==> src/rtl/trdb_packet_if.sv <==
// Retirement-side inputs and packet-request outputs of the trace packet scheduler.
// The master side is the tracer/emitter; the slave side is the scheduler.
interface trdb_packet_if #(
    parameter int XLEN     = 32,
    parameter int BMAP_LEN = 31
);
    logic                enable_i;
    logic                inst_valid_i;
    logic [XLEN-1:0]     iaddr_i;
    logic                is_branch_i;
    logic                branch_taken_i;
    logic                exception_i;
    logic                interrupt_i;
    logic                updiscon_i;
    logic                packet_ready_i;
    logic                packet_valid_o;
    logic [1:0]          format_o;
    logic [1:0]          subformat_o;
    logic [XLEN-1:0]     addr_o;
    logic [4:0]          branches_o;
    logic [BMAP_LEN-1:0] branch_map_o;
    logic                interrupt_o;
    logic                stall_o;

    modport master (
        output enable_i, inst_valid_i, iaddr_i, is_branch_i, branch_taken_i,
               exception_i, interrupt_i, updiscon_i, packet_ready_i,
        input  packet_valid_o, format_o, subformat_o, addr_o, branches_o,
               branch_map_o, interrupt_o, stall_o
    );

    modport slave (
        input  enable_i, inst_valid_i, iaddr_i, is_branch_i, branch_taken_i,
               exception_i, interrupt_i, updiscon_i, packet_ready_i,
        output packet_valid_o, format_o, subformat_o, addr_o, branches_o,
               branch_map_o, interrupt_o, stall_o
    );
endinterface

==> src/rtl/trdb_packet_scheduler.sv <==
// Trace packet scheduler: tracks the branch map and decides when to request a packet.
// Optional periodic resync enabled by defining TRDB_RESYNC_TIMER_EN.
module trdb_packet_scheduler #(
    parameter int XLEN       = 32,
    parameter int BMAP_LEN   = 31,
    parameter int RESYNC_MAX = 1024
) (
    input  logic            clk_i,
    input  logic            rst_ni,
    trdb_packet_if.slave    bus
);
    localparam logic [1:0] F_OPT_EXT    = 2'd0;
    localparam logic [1:0] F_DIFF_DELTA = 2'd1;
    localparam logic [1:0] F_ADDR_ONLY  = 2'd2;
    localparam logic [1:0] F_SYNC       = 2'd3;
    localparam logic [1:0] SF_START     = 2'd0;
    localparam logic [1:0] SF_TRAP      = 2'd1;
    localparam logic [1:0] SF_SUPPORT   = 2'd3;
    localparam logic [4:0] MAP_FULL     = 5'(BMAP_LEN);

    typedef enum logic [2:0] {IDLE, SUPPORT, START, RUN, HOLD} state_e;

    state_e              state_q, state_d, ret_q, ret_d;
    logic                enable_q;
    logic [BMAP_LEN-1:0] map_q, map_d, map_app;
    logic [4:0]          cnt_q, cnt_d, cnt_app;
    logic                load;
    logic [1:0]          fmt_d, sub_d;
    logic [XLEN-1:0]     addr_d;
    logic [4:0]          br_d;
    logic [BMAP_LEN-1:0] bmap_d;
    logic                resync_pend;

    logic [1:0]          fmt_q, sub_q;
    logic [XLEN-1:0]     addr_q;
    logic [4:0]          br_q;
    logic [BMAP_LEN-1:0] bmap_q;
    logic                irq_q;

    // Current instruction's branch outcome joins the map before any snapshot
    always_comb begin
        map_app = map_q;
        cnt_app = cnt_q;
        if (bus.is_branch_i && cnt_q < MAP_FULL) begin
            map_app[cnt_q] = ~bus.branch_taken_i;
            cnt_app        = cnt_q + 5'd1;
        end
    end

    always_comb begin
        state_d = state_q;
        ret_d   = ret_q;
        map_d   = map_q;
        cnt_d   = cnt_q;
        load    = 1'b0;
        fmt_d   = F_OPT_EXT;
        sub_d   = SF_START;
        addr_d  = bus.iaddr_i;
        br_d    = '0;
        bmap_d  = '0;
        case (state_q)
            IDLE: begin
                map_d = '0;
                cnt_d = '0;
                if (bus.enable_i && !enable_q) state_d = SUPPORT;
            end
            SUPPORT: begin
                if (!bus.enable_i) begin
                    state_d = IDLE;
                end else begin
                    load    = 1'b1;
                    fmt_d   = F_SYNC;
                    sub_d   = SF_SUPPORT;
                    addr_d  = '0;
                    ret_d   = START;
                    state_d = HOLD;
                end
            end
            START: begin
                map_d = '0;
                cnt_d = '0;
                if (!bus.enable_i) begin
                    state_d = IDLE;
                end else if (bus.inst_valid_i) begin
                    load    = 1'b1;
                    fmt_d   = F_SYNC;
                    sub_d   = SF_START;
                    ret_d   = RUN;
                    state_d = HOLD;
                end
            end
            RUN: begin
                if (!bus.enable_i) begin
                    map_d   = '0;
                    cnt_d   = '0;
                    state_d = IDLE;
                end else if (bus.inst_valid_i) begin
                    map_d  = map_app;
                    cnt_d  = cnt_app;
                    br_d   = cnt_app;
                    bmap_d = map_app;
                    load   = 1'b1;
                    if (bus.exception_i) begin
                        fmt_d = F_SYNC;
                        sub_d = SF_TRAP;
                    end else if (resync_pend) begin
                        fmt_d = F_SYNC;
                        sub_d = SF_START;
                    end else if (bus.updiscon_i) begin
                        fmt_d = (cnt_app != 5'd0) ? F_DIFF_DELTA : F_ADDR_ONLY;
                    end else if (cnt_app == MAP_FULL) begin
                        fmt_d = F_DIFF_DELTA;
                    end else begin
                        load = 1'b0;
                    end
                    if (load) begin
                        map_d   = '0;
                        cnt_d   = '0;
                        ret_d   = RUN;
                        state_d = HOLD;
                    end
                end
            end
            HOLD: begin
                // A disable during HOLD waits for the in-flight handshake to finish
                if (bus.packet_ready_i) state_d = bus.enable_i ? ret_q : IDLE;
            end
            default: state_d = IDLE;
        endcase
    end

    always_ff @(posedge clk_i or negedge rst_ni) begin
        if (!rst_ni) begin
            state_q  <= IDLE;
            ret_q    <= START;
            enable_q <= 1'b0;
            map_q    <= '0;
            cnt_q    <= '0;
            fmt_q    <= '0;
            sub_q    <= '0;
            addr_q   <= '0;
            br_q     <= '0;
            bmap_q   <= '0;
            irq_q    <= 1'b0;
        end else begin
            state_q  <= state_d;
            ret_q    <= ret_d;
            enable_q <= bus.enable_i;
            map_q    <= map_d;
            cnt_q    <= cnt_d;
            if (load) begin
                fmt_q  <= fmt_d;
                sub_q  <= sub_d;
                addr_q <= addr_d;
                br_q   <= br_d;
                bmap_q <= bmap_d;
                irq_q  <= bus.interrupt_i;
            end
        end
    end

`ifdef TRDB_RESYNC_TIMER_EN
    localparam int RSW = $clog2(RESYNC_MAX + 1);
    localparam logic [RSW-1:0] RS_LAST = RSW'(RESYNC_MAX - 1);

    logic [RSW-1:0] rs_cnt_q;
    logic           rs_pend_q;
    logic           sync_clr, run_tick;

    assign sync_clr = load && fmt_d == F_SYNC && sub_d != SF_SUPPORT;
    assign run_tick = state_q == RUN && bus.inst_valid_i;

    always_ff @(posedge clk_i or negedge rst_ni) begin
        if (!rst_ni) begin
            rs_cnt_q  <= '0;
            rs_pend_q <= 1'b0;
        end else if (sync_clr || state_q == IDLE) begin
            rs_cnt_q  <= '0;
            rs_pend_q <= 1'b0;
        end else if (run_tick) begin
            if (rs_cnt_q >= RS_LAST) rs_pend_q <= 1'b1;
            else                     rs_cnt_q  <= rs_cnt_q + RSW'(1);
        end
    end

    assign resync_pend = rs_pend_q;
`else
    assign resync_pend = 1'b0;
`endif

    assign bus.packet_valid_o = (state_q == HOLD);
    assign bus.stall_o        = (state_q == HOLD);
    assign bus.format_o       = fmt_q;
    assign bus.subformat_o    = sub_q;
    assign bus.addr_o         = addr_q;
    assign bus.branches_o     = br_q;
    assign bus.branch_map_o   = bmap_q;
    assign bus.interrupt_o    = irq_q;
endmodule

==> src/flat_wrapper.sv <==
// flat-port wrapper written by rule: the top's interface ports become plain ports
module trdb_packet_scheduler_flat 
#(
    parameter int XLEN       = 32,
    parameter int BMAP_LEN   = 31,
    parameter int RESYNC_MAX = 1024
)
  (clk_i, rst_ni, bus_enable_i, bus_inst_valid_i, bus_iaddr_i, bus_is_branch_i, bus_branch_taken_i, bus_exception_i, bus_interrupt_i, bus_updiscon_i, bus_packet_ready_i, bus_packet_valid_o, bus_format_o, bus_subformat_o, bus_addr_o, bus_branches_o, bus_branch_map_o, bus_interrupt_o, bus_stall_o);
  trdb_packet_if #(.XLEN(XLEN), .BMAP_LEN(BMAP_LEN)) bus_i ();
  input  logic clk_i;
  input  logic rst_ni;
  input wire logic [$bits(bus_i.enable_i)-1:0] bus_enable_i;
  input wire logic [$bits(bus_i.inst_valid_i)-1:0] bus_inst_valid_i;
  input wire logic [$bits(bus_i.iaddr_i)-1:0] bus_iaddr_i;
  input wire logic [$bits(bus_i.is_branch_i)-1:0] bus_is_branch_i;
  input wire logic [$bits(bus_i.branch_taken_i)-1:0] bus_branch_taken_i;
  input wire logic [$bits(bus_i.exception_i)-1:0] bus_exception_i;
  input wire logic [$bits(bus_i.interrupt_i)-1:0] bus_interrupt_i;
  input wire logic [$bits(bus_i.updiscon_i)-1:0] bus_updiscon_i;
  input wire logic [$bits(bus_i.packet_ready_i)-1:0] bus_packet_ready_i;
  output wire logic [$bits(bus_i.packet_valid_o)-1:0] bus_packet_valid_o;
  output wire logic [$bits(bus_i.format_o)-1:0] bus_format_o;
  output wire logic [$bits(bus_i.subformat_o)-1:0] bus_subformat_o;
  output wire logic [$bits(bus_i.addr_o)-1:0] bus_addr_o;
  output wire logic [$bits(bus_i.branches_o)-1:0] bus_branches_o;
  output wire logic [$bits(bus_i.branch_map_o)-1:0] bus_branch_map_o;
  output wire logic [$bits(bus_i.interrupt_o)-1:0] bus_interrupt_o;
  output wire logic [$bits(bus_i.stall_o)-1:0] bus_stall_o;
  assign bus_i.enable_i = bus_enable_i;
  assign bus_i.inst_valid_i = bus_inst_valid_i;
  assign bus_i.iaddr_i = bus_iaddr_i;
  assign bus_i.is_branch_i = bus_is_branch_i;
  assign bus_i.branch_taken_i = bus_branch_taken_i;
  assign bus_i.exception_i = bus_exception_i;
  assign bus_i.interrupt_i = bus_interrupt_i;
  assign bus_i.updiscon_i = bus_updiscon_i;
  assign bus_i.packet_ready_i = bus_packet_ready_i;
  assign bus_packet_valid_o = bus_i.packet_valid_o;
  assign bus_format_o = bus_i.format_o;
  assign bus_subformat_o = bus_i.subformat_o;
  assign bus_addr_o = bus_i.addr_o;
  assign bus_branches_o = bus_i.branches_o;
  assign bus_branch_map_o = bus_i.branch_map_o;
  assign bus_interrupt_o = bus_i.interrupt_o;
  assign bus_stall_o = bus_i.stall_o;
  trdb_packet_scheduler #(.XLEN(XLEN), .BMAP_LEN(BMAP_LEN), .RESYNC_MAX(RESYNC_MAX)) u_core (.clk_i(clk_i), .rst_ni(rst_ni), .bus(bus_i));
endmodule
==> config.mk <==
export PLATFORM = asap7
export DESIGN_NAME = trdb_packet_scheduler_flat
export DESIGN_NICKNAME = d
export VERILOG_FILES = /design/src/rtl/trdb_packet_if.sv /design/src/rtl/trdb_packet_scheduler.sv /design/src/flat_wrapper.sv
export SDC_FILE = /design/constraint.sdc
export NUM_CORES = 1
export LEC_CHECK = 0
export BUFFER_PORTS_ARGS = -buffer_cell BUFx2_ASAP7_75t_R
export CORE_ASPECT_RATIO = 1.25
export CORE_UTILIZATION = 43
export CORNER = BC
export DETAILED_ROUTE_END_ITERATION = 10
export GPL_ROUTABILITY_DRIVEN = 0
export SLEW_MARGIN = 20
export SYNTH_ARGS = -nofsm -noshare
export SYNTH_HDL_FRONTEND = slang
export SYNTH_SLANG_ARGS = --single-unit
==> constraint.sdc <==
# times in ps, capacitances in fF
create_clock -name clk_i -period 440 [get_ports clk_i]
set_input_delay 66 -clock clk_i [delete_from_list [all_inputs] [get_ports clk_i]]
set_output_delay 66 -clock clk_i [all_outputs]
set_load 5 [all_outputs]
==> flow_summary.toml <==
[logic_synthesis]
synthTopCellsByArea = "DFFASRHQNx1 47%, OA211x2 5.6%, AO21x1 5.1%"
synthArstFlopShare_pct = 100
synth.avg_cell_area_um2 = 0.141
syn_area_um2 = 92.0
ys_ff_latch = 114
yosys_warnings = 1
synth_most_common_cell = "DFFASRHQNx1"
synthCells = 654
synth_top_cell_area_share_pct = 47.0
ys_top_cells_by_count = "114 x DFFASRHQNx1, 97 x INVx1, 54 x AO21x1"
synth_top_area_cell = "DFFASRHQNx1"
synth_cell_types = 27
ys_seq_area_share_pct = 47.0
synth-main-ff-cell = "DFFASRHQNx1"

[flow_run]
max_cap_viol_count = 0

[setup_path]
cp-end-kind = "register"
required_ps = 486
worstReg2RegEnd = "u_core.bus.addr_o[1]"
rr_worst_depth = 6
critPathArrivalTime_ps = 351
r2r-start = "u_core.cnt_q[4]"
path_class = "register to register"
startpoint_type = "register"
cp_max_fo = 45
r2r_setup_slack_ps = 135

[detailed_routing]
wl_per_cell_um = 2.17
via_count = 7183
ant_nets = 0
drtIter0Drc = 275
drc = 0
firstDrtPassIters = 4
drt_wl_total_mm = 2.14
viasPerCell = 7.28

[placed_design]
place_area_um2 = 105
dpl.hpwl_mm = 1.47
port_buffers = 116

[clock_tree]
clock-sinks = 114
post-cts-setup-buffers = 0
cts.htree.levels = 4
cts.clk_slew.worst_paths_ps = 11
clockBufferDepth = 2
cts_resized = 0
cts_root_buffer = "BUFx4"
numCtsBuffers = 17
cts_tree = "built"
holdBufCountCts = 0
clk_latency_ps = 62

[floorplanning]
rows = 60
die_w_um = 15.1
io_pins = 117
die_area_um2 = 277
start_util_pct = 43.6
fp.dieH_um = 18.4
core_area_um2 = 211

[sta]
hold_viol = 0
finalHoldWorstSlack_ps = 10.9
setup_violations = 0
setup_tns_ps = 0
skew_ps = 4.22
tightest_slew_ps = 234
maxSlewHeadroom_pct = 26.8
max_freq_mhz = 3280
grt_setup_unrepaired = "no"
finalCritPeriodShare_pct = 69.4
post-route-min-period_ps = 305
finalMaxSlewViolations = 0

[grt]
grt_use_total_pct = 9.47
grt_pass1_vias = 6591
grt_pass1_wl_mm = 3.40
grt_max_degree = 115
overflow = 0

[cells_and_area]
drive_gt1_share_pct = 28.0
n_fill_cell = 1170
area_growth_pct = 20.0
ff_latch_area_um2 = 43.2
fin_nets = 897
postLayoutCellArea_um2 = 110
diodes = 0
final_core_util_pct = 52.3
multi_input_area_um2 = 39.8

[power_and_ir_drop]
p_int_mw = 0.822
switching_share_pct = 39.3
leakagePower_nw = 53.3
vdd_drop_max_v = 0.00442
pwr_density_cell_nw_per_um2 = 12300
power_frac_seq_pct = 29.0
p_switching_mw = 0.532
combPwrFrac_pct = 35.5
clock_power_share_pct = 35.5

[hold_path]
min_path_type = "primary input to register"
hold_path_depth = 1
hold_path_end = "u_core.enable_q"
hp-start = "bus_enable_i"

[outcome]
status = "finished clean"
==> power groups by stage <==
stage               combinational (mW)  sequential (mW)  clock (mW)
floorplan                        0.403            0.384           0
global placement                 0.477            0.398           0
detailed placement               0.482            0.398           0
CTS                              0.483            0.393       0.486
global route                     0.501            0.397       0.499
finish                           0.481            0.393       0.480
==> registers in the layout (all words and copies together), names as in the netlist <==
| register | cells |
|---|---|
| u_core.bus.addr_o | 32 |
| u_core.bus.branch_map_o | 31 |
| u_core.bus.branches_o | 5 |
| u_core.bus.format_o | 2 |
| u_core.bus.interrupt_o | 1 |
| u_core.bus.subformat_o | 2 |
| u_core.cnt_q | 5 |
| u_core.enable_q | 1 |
| u_core.map_q | 31 |
| u_core.ret_q | 1 |
| u_core.state_q | 3 |
==> final cells by class <==
type	count	area share, %
Inverter	97	3.85
Tie cell	114	4.52
Multi-Input combinational cell	387	36.1
Tap cell	120	3.17
Clock inverter	6	0.449
Sequential cell	114	39.2
Clock buffer	25	4.39
Timing Repair Buffer	124	8.35
==> per-layer routing <==
metal / vias up / routed length (µm) / track usage [%]
M4: 99 / 181 / 2.12
M7: - / 0 / 0
M1: 2571 / - / -
M6: 0 / 0 / 0
M2: 3996 / 755 / 20.8
M3: 517 / 1100 / 19.6
M5: 0 / 98 / 3.80
==> worst max-delay path by stage <==
stage                            startpoint                           to  slack [ps]
after global placement      bus_is_branch_i  u_core.bus.branch_map_o[16]         143
after floorplan           u_core.state_q[1]  u_core.bus.branch_map_o[15]         237
after global routing        u_core.cnt_q[4]        u_core.bus.addr_o[13]         128
final                       u_core.cnt_q[4]         u_core.bus.addr_o[1]         135
after detailed placement    bus_is_branch_i  u_core.bus.branch_map_o[16]         138
after CTS                   u_core.cnt_q[4]        u_core.bus.addr_o[17]         143
==> per-stage QoR <==
stage	cells	setup WS (ps)	power, mW
2_1_floorplan	767	237	0.787
3_3_place_gp	956	143	0.875
3_5_place_dp	956	138	0.880
4_1_cts	987	143	1.36
5_1_grt	987	128	1.40
6_report	987	135	1.35
==> logic make-up (layout without fill, tap and decap cells) <==
| family | count (synthesis) | after routing | synth area share, % |
|---|---|---|---|
| buf+inv | 152 | 252 | 9.65 |
| compound gates | 191 | 191 | 23.2 |
| simple gates | 196 | 196 | 20.1 |
| other cells | 1 | 114 | 0.0476 |
| flops | 114 | 114 | 47.0 |
==> critical path: stages, from the launching register on <==
cell and delay (ps):
DFFASRHQNx1 84, OR4x1 43, AOI21x1 18, OAI21x1 30
BUFx3 48, NAND2x1 19, OA211x2 22
==> cell usage in the layout (no fill, tap or decap), types with 6 or more instances in the layout <==
master and instances:
BUFx2 117, DFFASRHQNx1 114, TIEHIx1 114, INVx1 97, AO21x1 54, NAND2x1 47, OA211x2 44, OR3x1 43
OAI21x1 40, AND3x1 26, OR4x1 23, OA21x2 18, AOI211x1 16, BUFx10 16, AND5x1 14, AND2x2 13
AND4x1 12, AO21x2 10, BUFx3 7, NOR2x1 6, OR5x1 6
Power figures use the tool's default switching activity.
